===== src/rtl/axi_vdma_pkg.sv =====
// Shared AXI constants and read-engine state encoding for the VDMA read path.
package axi_vdma_pkg;

    localparam logic [1:0] AXI_BURST_INCR  = 2'b01;
    localparam logic [1:0] AXI_RESP_OKAY   = 2'b00;
    localparam int         AXI_BOUNDARY_4K = 4096;
    localparam int         AXI_MAX_BURST   = 256;

    localparam logic [1:0] ST_IDLE_ENC = 2'd0;
    localparam logic [1:0] ST_ADDR_ENC = 2'd1;
    localparam logic [1:0] ST_DATA_ENC = 2'd2;
    localparam logic [1:0] ST_FSH_ENC  = 2'd3;

    typedef enum logic [1:0] {
        ST_IDLE = ST_IDLE_ENC,
        ST_ADDR = ST_ADDR_ENC,
        ST_DATA = ST_DATA_ENC,
        ST_FSH  = ST_FSH_ENC
    } rd_state_t;

endpackage


===== src/rtl/rd_burst_len_calc.sv =====
// Sub-burst length: min(remaining beats, MAX_BURST, beats left before the next 4 KB page).
module rd_burst_len_calc
    import axi_vdma_pkg::*;
#(
    parameter int DATA_WIDTH = 128,
    parameter int LSIZE      = 9,
    parameter int MAX_BURST  = AXI_MAX_BURST,
    parameter int LEN_W      = $clog2(MAX_BURST) + 1
) (
    input  logic [11:0]      page_off,
    input  logic [LSIZE-1:0] remaining,
    output logic [LEN_W-1:0] sub_len
);

    localparam int SHIFT = $clog2(DATA_WIDTH / 8);
    localparam int CW    = (LSIZE > 13) ? LSIZE : 13;

    logic [CW-1:0] to_bound;
    logic [CW-1:0] rem_ext;
    logic [CW-1:0] lim;

    always_comb begin
        to_bound = (CW'(AXI_BOUNDARY_4K) - CW'(page_off)) >> SHIFT;
        rem_ext  = CW'(remaining);
        lim      = to_bound;
        if (lim > CW'(MAX_BURST)) lim = CW'(MAX_BURST);
        if (rem_ext < lim) lim = rem_ext;
        sub_len = LEN_W'(lim);
    end

endmodule


===== src/rtl/axi_read_burst_master.sv =====
// AXI4 read burst engine: splits requests into 4 KB-safe AR bursts and streams R beats to the read FIFO.
// Optional read-error checking is enabled with `define AXI_RD_ERR_CHECK_EN.
module axi_read_burst_master
    import axi_vdma_pkg::*;
#(
    parameter int ADDR_WIDTH = 32,
    parameter int DATA_WIDTH = 128,
    parameter int LSIZE      = 9,
    parameter int MAX_BURST  = AXI_MAX_BURST
) (
    input  logic                  clock,
    input  logic                  rst_n,
    input  logic                  fsync,
    input  logic [ADDR_WIDTH-1:0] base_addr,
    input  logic                  burst_req,
    input  logic                  tail_req,
    input  logic [LSIZE-1:0]      req_len,
    output logic                  resp,
    output logic                  done,
    output logic [ADDR_WIDTH-1:0] araddr,
    output logic [7:0]            arlen,
    output logic [2:0]            arsize,
    output logic [1:0]            arburst,
    output logic                  arvalid,
    input  logic                  arready,
    input  logic [DATA_WIDTH-1:0] rdata,
    input  logic [1:0]            rresp,
    input  logic                  rlast,
    input  logic                  rvalid,
    output logic                  rready,
    output logic                  fifo_wr_en,
    output logic [DATA_WIDTH-1:0] fifo_wr_data,
    input  logic                  fifo_full,
    output logic                  rd_err
);

    localparam int SIZE_LOG2 = $clog2(DATA_WIDTH / 8);
    localparam int LEN_W     = $clog2(MAX_BURST) + 1;

    rd_state_t             state, state_nxt;
    logic [ADDR_WIDTH-1:0] cur_addr;
    logic [LSIZE-1:0]      remaining;
    logic [LEN_W-1:0]      sub_len, sub_len_q, beat_cnt;
    logic                  fsync_pend;
    logic                  reload, take_req, ar_hs, r_hs, last_beat;

    rd_burst_len_calc #(
        .DATA_WIDTH (DATA_WIDTH),
        .LSIZE      (LSIZE),
        .MAX_BURST  (MAX_BURST),
        .LEN_W      (LEN_W)
    ) u_len_calc (
        .page_off  (cur_addr[11:0]),
        .remaining (remaining),
        .sub_len   (sub_len)
    );

    assign arsize       = 3'(SIZE_LOG2);
    assign arburst      = AXI_BURST_INCR;
    assign rready       = (state == ST_DATA) && !fifo_full;
    assign ar_hs        = arvalid && arready;
    assign r_hs         = rvalid && rready;
    assign fifo_wr_en   = r_hs;
    assign fifo_wr_data = rdata;
    assign last_beat    = (beat_cnt == sub_len_q - LEN_W'(1));
    // A deferred frame start is applied while leaving FSH so IDLE already sees the new base.
    assign reload       = ((state == ST_IDLE) || (state == ST_FSH)) && (fsync || fsync_pend);
    assign take_req     = (state == ST_IDLE) && !reload && (burst_req || tail_req);

    always_ff @(posedge clock) begin
        if (!rst_n) state <= ST_IDLE;
        else        state <= state_nxt;
    end

    always_comb begin
        state_nxt = state;
        case (state)
            ST_IDLE: if (take_req) state_nxt = ST_ADDR;
            ST_ADDR: begin
                if (remaining == '0) state_nxt = ST_FSH;
                else if (ar_hs)      state_nxt = ST_DATA;
            end
            ST_DATA: begin
                if (r_hs && last_beat) state_nxt = (remaining == '0) ? ST_FSH : ST_ADDR;
            end
            ST_FSH:  state_nxt = ST_IDLE;
            default: state_nxt = ST_IDLE;
        endcase
    end

    always_ff @(posedge clock) begin
        if (!rst_n) begin
            resp       <= 1'b0;
            done       <= 1'b0;
            arvalid    <= 1'b0;
            araddr     <= '0;
            arlen      <= '0;
            cur_addr   <= '0;
            remaining  <= '0;
            beat_cnt   <= '0;
            sub_len_q  <= '0;
            fsync_pend <= 1'b0;
        end else begin
            resp <= take_req;
            done <= (state != ST_FSH) && (state_nxt == ST_FSH);
            if (reload) begin
                cur_addr   <= base_addr;
                fsync_pend <= 1'b0;
            end else if (fsync) begin
                fsync_pend <= 1'b1;
            end
            if (take_req) remaining <= req_len;
            if (state == ST_ADDR) begin
                if (!arvalid && remaining != '0) begin
                    arvalid <= 1'b1;
                    araddr  <= cur_addr;
                    arlen   <= 8'(sub_len - LEN_W'(1));
                end else if (ar_hs) begin
                    arvalid   <= 1'b0;
                    cur_addr  <= cur_addr + (ADDR_WIDTH'(sub_len) << SIZE_LOG2);
                    remaining <= remaining - LSIZE'(sub_len);
                    sub_len_q <= sub_len;
                    beat_cnt  <= '0;
                end
            end
            if (r_hs) beat_cnt <= beat_cnt + LEN_W'(1);
        end
    end

`ifdef AXI_RD_ERR_CHECK_EN
    // rlast is cross-checked against the engine's own beat count, never used to end a burst.
    always_ff @(posedge clock) begin
        if (!rst_n)     rd_err <= 1'b0;
        else if (fsync) rd_err <= 1'b0;
        else if (r_hs && ((rresp != AXI_RESP_OKAY) || (rlast != last_beat))) rd_err <= 1'b1;
    end
`else
    logic unused_r_status;
    assign unused_r_status = ^{rresp, rlast};
    assign rd_err          = 1'b0;
`endif

endmodule


===== config.mk =====
export PLATFORM = asap7
export DESIGN_NAME = axi_read_burst_master
export DESIGN_NICKNAME = d
export VERILOG_FILES = /design/src/rtl/axi_vdma_pkg.sv /design/src/rtl/rd_burst_len_calc.sv /design/src/rtl/axi_read_burst_master.sv
export SDC_FILE = /design/constraint.sdc
export NUM_CORES = 1
export LEC_CHECK = 0
export ABC_AREA = 1
export BUFFER_PORTS_ARGS = -buffer_cell BUFx2_ASAP7_75t_R
export CORE_MARGIN = 2
export CORE_UTILIZATION = 38
export CORNER = TC
export DETAILED_ROUTE_END_ITERATION = 8
export GPL_ROUTABILITY_DRIVEN = 0
export HOLD_SLACK_MARGIN = 6.0
export PLACE_DENSITY = 0.65
export SLEW_MARGIN = 20
export SYNTH_ARGS = -nofsm -noshare
export SYNTH_HDL_FRONTEND = slang
export SYNTH_HIERARCHICAL = 1
export SYNTH_MINIMUM_KEEP_SIZE = 0
export SYNTH_SLANG_ARGS = --single-unit

===== constraint.sdc =====
# times in ps, capacitances in fF
create_clock -name clock -period 1430 [get_ports clock]
set_input_delay 357.5 -clock clock [delete_from_list [all_inputs] [get_ports clock]]
set_output_delay 357.5 -clock clock [all_outputs]
set_load 10 [all_outputs]

==> run_results.csv, run 1 <==
group,metric,value,unit
status,status,"finished clean",
sta,finalCritPeriodShare,0.582,
critical_path,critPathSlowestCell,"BUFx2",
synth,syn_inst,1017,
clock_tree,postCtsSetupRepairBufs,0,
placed_design,hpwl,1.86,mm
clock_tree,htree_num_levels,3,
critical_path,cpMostUsedCell,"BUFx2",
finish,drive_gt1_frac,0.364,
finish,nets,1147,
power_and_ir_drop,ir_drop,0.00118,V
route,ant_nets,0,
sta,setup_viol,0,
power_and_ir_drop,combPwrFrac,0.650,
die,start_util,0.390,
synth,ys_warn_count,33,
critical_path,crit_required,1073,ps
synth,ys_ff_latch,105,
die,io_pins,359,
clock_tree,cts.reportedPaths.clkPinSlew,29,ps
sta,rsz0062_at_grt,"no",
route,wl,2.47,mm
synth,ys_seq_area_frac,0.267,
global_routing,track_usage,0.0652,
critical_path,critPathArrivalTime,475,ps
power_and_ir_drop,p_leak,102,nW
critical_path,worstPathMaxFanout,6,
sta,slew_headroom,0.291,
critical_path,crit_type,"primary input to primary output",
route,avgRoutedWirePerCell,2.26,microns
clock_tree,numCtsBuffers,9,
synth,synth_area_leaders,"DFFHQNx1, OA21x2, BUFx2",
placed_design,port_buffers,93,
global_routing,grt_pass1_vias,6949,
sta,fin_tns_setup,0,ps
power_and_ir_drop,power_density,4970,mW/mm^2
route,via_per_inst,6.98,
clock_tree,clock_latency,69,ps
route,drc,0,
critical_path,critPathMaxStageDelay,37,ps
power_and_ir_drop,p_int,0.000293,W
clock_tree,cts.sinks,105,
worst_hold_path,hp-start,"beat_cnt[4]",
critical_path,ff2ff_setup_slack,720,ps
sta,hold_viol,0,
synth,ys_types,42,
power_and_ir_drop,pwr-share-clk,0.090,
sta,layout_setup_ws,598,ps
finish,antenna_cells,0,
critical_path,ff2ff_path_depth,22,
clock_tree,cts_root_buf,"BUFx4",
worst_hold_path,hold_end,"beat_cnt[4]",
clock_tree,cts_hold_buffers,0,
die,die_area,456,sq um
critical_path,path_buf_inv,4,
critical_path,worst_setup_path_end_kind,"primary output",
global_routing,grt.overflow.total,0,
synth,synthFlopType,"DFFHQNx1",
route,firstDrtPassIters,4,
synth,synth_top_area_cell,"DFFHQNx1",
route,vias,7619,
power_and_ir_drop,netSwitchingPower,0.000278,W
power_and_ir_drop,swShare,0.487,
global_routing,grt_pass1_wl,3.80,mm
critical_path,startpoint_type,"primary input",
synth,synth_top_area_frac,0.267,
clock_tree,clockBufferDepth,2,
finish,final_cell_mix,"INVx1, OA21x2, DFFHQNx1",
global_routing,grt_max_degree,83,
clock_tree,cts_tree,"built",
critical_path,r2r_start,"cur_addr[4]",
sta,maxSlewViolCount,0,
critical_path,cp_top_family,"buffers and inverters",
flow_run,maxCapViolations,0,
synth,avgSynthCellArea,0.113,sq um
die,rows,63,
sta,fin_skew,4.75,ps
die,die_h,21.4,microns
critical_path,r2r-end,"remaining[7]",
synth,synthesis.area,115,sq um
die,coreArea,294,sq um
route,dr.first_iter.drc_count,173,
critical_path,cp_cell_sequence,"BUFx2, INVx1, NAND3x2, INVx3, BUFx2",
worst_hold_path,hold_depth,1,
finish,final_common_cell,"INVx1",
power_and_ir_drop,p_seq_frac,0.260,
finish,area_delta_synth_final,0.319,%
sta,tightest_slew,227,ps
synth,synthArstFlopShare,0,
placed_design,place_ws,597,ps
sta,fmax,1.20,GHz
die,die_w,21.4,microns
worst_hold_path,hold_class,"flip-flop to flip-flop",
sta,period_needed,832,ps
clock_tree,cts_resized,0,
-- worst max path at each step --
stage | start | end | slack, ps | cells after the start
final | fifo_full | fifo_wr_en | 598 | 5
after detailed placement | fifo_full | fifo_wr_en | 597 | 5
after floorplan | fifo_full | rready | 633 | 2
after global placement | fifo_full | fifo_wr_en | 599 | 5
after CTS | fifo_full | fifo_wr_en | 597 | 5
after global routing | fifo_full | fifo_wr_en | 592 | 5
-- routing by layer --
| layer | global-route usage | up-vias | routed length [microns] |
|---|---|---|---|
| M1 | - | 3007 | - |
| M2 | 0.149 | 3977 | 998 |
| M3 | 0.112 | 327 | 1020 |
| M4 | 0.0278 | 258 | 251 |
| M5 | 0.0305 | 50 | 177 |
| M6 | 0.00428 | 0 | 14 |
| M7 | 0 | - | 0 |
-- state kept, by name, summed over array words and instances, names as in the netlist --
register    flops
resp            1
done            1
remaining       9
fsync_pend      1
arlen           8
cur_addr       32
araddr         32
sub_len_q       9
state           2
arvalid         1
beat_cnt        9
-- synth_stat cells, drive strengths merged (21+ instances only) --
master,n
AND2,28
AND3,27
AO21,34
AOI21,55
BUF,171
DFFHQN,105
INV,160
NAND2,70
NOR2,78
OA21,128
OAI21,33
XOR2,21
-- power groups by stage --
stage	registers, W	clock network (W)	logic, W
2_1_floorplan	0.000152	0	0.000358
3_3_place_gp	0.000153	0	0.000372
3_5_place_dp	0.000153	0	0.000373
4_1_cts	0.000149	0.0000528	0.000374
5_1_grt	0.000150	0.0000552	0.000390
6_report	0.000149	0.0000514	0.000371
-- final cells by class --
class                   count  area (sq um)
clock buffers              13          1.71
clock inverters             1        0.0729
fillers                  1510           179
inverters                 160          7.23
multi-input cells         579          63.8
flip-flops and latches    105          30.6
well taps                 126          3.67
tie cells                   6         0.262
repair buffers            101          7.48
-- cells by family after synthesis --
logic type      count (synthesis)  synth area share
flops                         105             0.267
buf+inv                       331             0.174
other cells                     2          0.000764
simple gates                  237             0.205
fa+ha+maj                       7            0.0112
compound gates                301             0.293
xor+xnor                       34            0.0479
-- through the flow --
step	std cells	hold WS [ps]	instance area, sq um	power [W]	util
finish	1091	61.2	115	0.000571	0.391
global route	1091	63.4	115	0.000596	0.391
CTS	1091	61.8	115	0.000576	0.391
detailed placement	1077	61.9	113	0.000527	0.385
global placement	1077	61.8	113	0.000525	0.385
floorplan	1021	59.5	115	0.000510	-
-- worst register-to-register path: cells and delay by family (launching register included) --
| kind | cells | stage delay [ps] |
|---|---|---|
| buffers and inverters | 3 | 90 |
| and+or+nand+nor | 8 | 226 |
| xor gates and xnor gates | 1 | 43 |
| adders and majority gates | 2 | 56 |
| AOI/OAI and AO/OA | 8 | 211 |
| DFF | 1 | 70 |
Note: power is estimated with default switching activity, not from simulation.
==> run 2: changes to the inputs <==
Settings changed: ABC_AREA 1 to 0, PLACE_DENSITY 0.65 to 0.68.
Clock period 1430 ps to 695 ps, I/O delays scaled along.
==> run 2 against run 1 <==
Highest routed layer unchanged. Critical endpoint is now cur_addr[12]. Synthesized cell count decreased by 7.1%. Combinational power shrank 17%. Die area shrank 3.9%. Core utilization decreased by 0.54 points.
==> run_results.csv, run 2 <==
group,metric,value,unit
die,coreArea,282,sq um
critical_path,critPathMaxStageDelay,71,ps
sta,hold_viol,0,
global_routing,grt_pass1_vias,6814,
critical_path,worst_setup_path_end_kind,"flip-flop",
flow_run,maxCapViolations,0,
sta,slew_headroom,0.303,
route,vias,7631,
synth,yosys-top-cells-count,"BUFx2, INVx1, DFFHQNx1",
power_and_ir_drop,p_total,0.000654,W
route,dr_wl_m3,1.10,mm
route,wirelength_m2,886,microns
clock_tree,cts_root_buf,"BUFx4",
power_and_ir_drop,power_density,6020,mW/mm^2
critical_path,critPathSlowestCell,"DFFHQNx1",
clock_tree,cts.reportedPaths.clkPinSlew,31,ps
sta,rsz0062_at_grt,"no",
global_routing,grt_max_degree,82,
clock_tree,clock_latency,71,ps
sta,finalCritPeriodShare,0.965,
critical_path,r2r-end,"cur_addr[12]",
finish,multi_input_area,58.2,sq um
synth,ys_types,54,
global_routing,grt.overflow.total,0,
sta,fin_skew,7.60,ps
placed_design,port_buffers,93,
synth,synth_most_common_cell,"BUFx2",
die,rows,62,
synth,avgSynthCellArea,0.115,sq um
synth,ys_warn_count,33,
finish,top_regs,"araddr x32, cur_addr x32",
route,firstDrtPassIters,4,
synth,synth_area_leaders,"DFFHQNx1, BUFx2, OA211x2",
route,via_per_inst,7.56,
synth,synth_top_area_cell,"DFFHQNx1",
clock_tree,htree_num_levels,3,
power_and_ir_drop,p_leak,100,nW
finish,final-seq-area,30.6,sq um
die,die_h,20.9,microns
route,drc,0,
clock_tree,clockBufferDepth,2,
synth,synthFlopType,"DFFHQNx1",
clock_tree,cts.sinks,105,
synth,synthArstFlopShare,0,
sta,period_needed,671,ps
finish,area_delta_synth_final,-0.282,%
critical_path,crit_type,"flip-flop to flip-flop",
route,ant_nets,0,
finish,instances_no_fill,1009,
route,avgRoutedWirePerCell,2.29,microns
critical_path,worstPathMaxFanout,8,
placed_design,dp.cells,990,
critical_path,ff2ff_setup_slack,24,ps
sta,maxSlewViolCount,0,
sta,setup_viol,0,
clock_tree,cts_hold_buffers,0,
finish,final_cell_mix,"INVx1, DFFHQNx1, BUFx2",
synth,syn_inst,945,
global_routing,track_usage,0.0621,
global_routing,grt_pass1_wl,3.52,mm
route,wl,2.31,mm
critical_path,cp_cell_sequence,"INVx3, OR4x2, OR3x1, AO32x1, AO21x1, OR5x1, AO21x2, AO22x2, AND2x2, FAx1, INVx1, MAJx2, AO221x1, AO22x1, AO21x1, NAND3x1, AND4x1, AO211x2",
sta,fmax,1.49,GHz
worst_hold_path,hold_depth,2,
power_and_ir_drop,ir_drop,0.00137,V
critical_path,startpoint_type,"flip-flop",
clock_tree,numCtsBuffers,9,
placed_design,hpwl,1.72,mm
synth,ys_ff_latch,105,
synth,ys_seq_area_frac,0.281,
route,wl_m4,208,microns
finish,final_common_cell,"INVx1",
critical_path,ff2ff_path_depth,18,
die,die_w,20.9,microns
finish,fill_cells,1429,
finish,drive_gt1_frac,0.428,
die,start_util,0.387,
sta,fin_tns_setup,0,ps
clock_tree,cts_tree,"built",
finish,antenna_cells,0,
finish,nets,1065,
die,die_area,438,sq um
worst_hold_path,hold_class,"flip-flop to flip-flop",
critical_path,r2r_start,"cur_addr[4]",
critical_path,critPathArrivalTime,728,ps
worst_hold_path,hold_end,"arvalid",
clock_tree,postCtsSetupRepairBufs,0,
die,io_pins,359,
sta,tightest_slew,223,ps
synth,synthesis.area,109,sq um
route,dr.first_iter.drc_count,238,
critical_path,cpMostUsedCell,"AO21x1",
critical_path,crit_required,752,ps
clock_tree,cts_resized,0,
worst_hold_path,hp-start,"arvalid",
synth,synth_top_area_frac,0.281,
status,status,"finished clean",
==> run 2: cell count changes after synthesis, sizes merged, moves of 10 or more <==
cell | previous run | this run
AO21 | 34 | 22
AO32 | 0 | 24
AOI21 | 55 | 5
AOI22 | 16 | 0
BUF | 171 | 187
INV | 160 | 125
NOR2 | 78 | 28
OA21 | 128 | 61
OA211 | 6 | 69
OAI21 | 33 | 14
OR3 | 11 | 22
OR4 | 0 | 13
XOR2 | 21 | 11
==> run 2: area by class of cell <==
type	count	share of cell area
clock buffers	11	0.0122
clock inverters	5	0.00402
inverters	125	0.0518
multi-input cells	526	0.536
flip-flops and latches	105	0.282
well taps	124	0.0333
tie cells	6	0.00241
repair buffers	107	0.0790
==> run 2: cell families (layout without fill, tap and decap cells) <==
| group | after synthesis | in the layout | share of synthesized area |
|---|---|---|---|
| adder cells (fa/ha/maj) | 14 | 14 | 0.0203 |
| flip-flops | 105 | 105 | 0.281 |
| other | 2 | 6 | 0.000802 |
| buffers and inverters | 312 | 248 | 0.184 |
| AND/OR/NAND/NOR | 242 | 242 | 0.208 |
| AO/OA/AOI/OAI | 238 | 238 | 0.258 |
| XOR/XNOR | 32 | 32 | 0.0475 |
==> run 2: worst max-delay path by stage <==
stage | from | endpoint | slack [ps] | cells after the start
5_1_grt | cur_addr[4] | cur_addr[12] | 5 | 18
2_1_floorplan | cur_addr[5] | cur_addr[12] | 34 | 20
3_5_place_dp | cur_addr[4] | cur_addr[12] | 30 | 18
6_report | cur_addr[4] | cur_addr[12] | 24 | 18
3_3_place_gp | cur_addr[4] | cur_addr[12] | 33 | 18
4_1_cts | cur_addr[4] | cur_addr[12] | 29 | 18
==> run 2: per-layer routing <==
metal | vias to the layer above | track usage | part of all wire
M2 | 4003 | 0.136 | 0.38
M6 | 0 | 0.00507 | 0.0048
M7 | - | 0 | 0
M3 | 378 | 0.125 | 0.48
M1 | 2924 | - | -
M5 | 62 | 0.0179 | 0.044
M4 | 264 | 0.0200 | 0.090
==> run 2: metrics by stage <==
step / cell area, sq um / util / worst slack (ps) / hold slack [ps]
final: 109 / 0.385 / 24.2 / 68.4
after detailed placement: 106 / 0.377 / 29.7 / 69.3
after CTS: 108 / 0.383 / 28.8 / 68.7
after floorplan: 109 / - / 33.6 / 67.8
after global routing: 109 / 0.385 / 4.81 / 70.0
after global placement: 106 / 0.377 / 32.5 / 69.2
==> run 2: where the power goes <==
| group | internal (W) | switching, W | total [W] |
|---|---|---|---|
| combinational | 0.000132 | 0.000177 | 0.000309 |
| clock | 0.0000393 | 0.0000639 | 0.000103 |
| sequential | 0.000220 | 0.0000224 | 0.000242 |
==> run 2: critical path, delay by kind of cell (launching register included) <==
| kind | cells | cell delay (ps) |
|---|---|---|
| simple gates | 6 | 233 |
| flops | 1 | 71 |
| compound gates | 8 | 253 |
| fa+ha+maj | 2 | 60 |
| buf+inv | 2 | 37 |
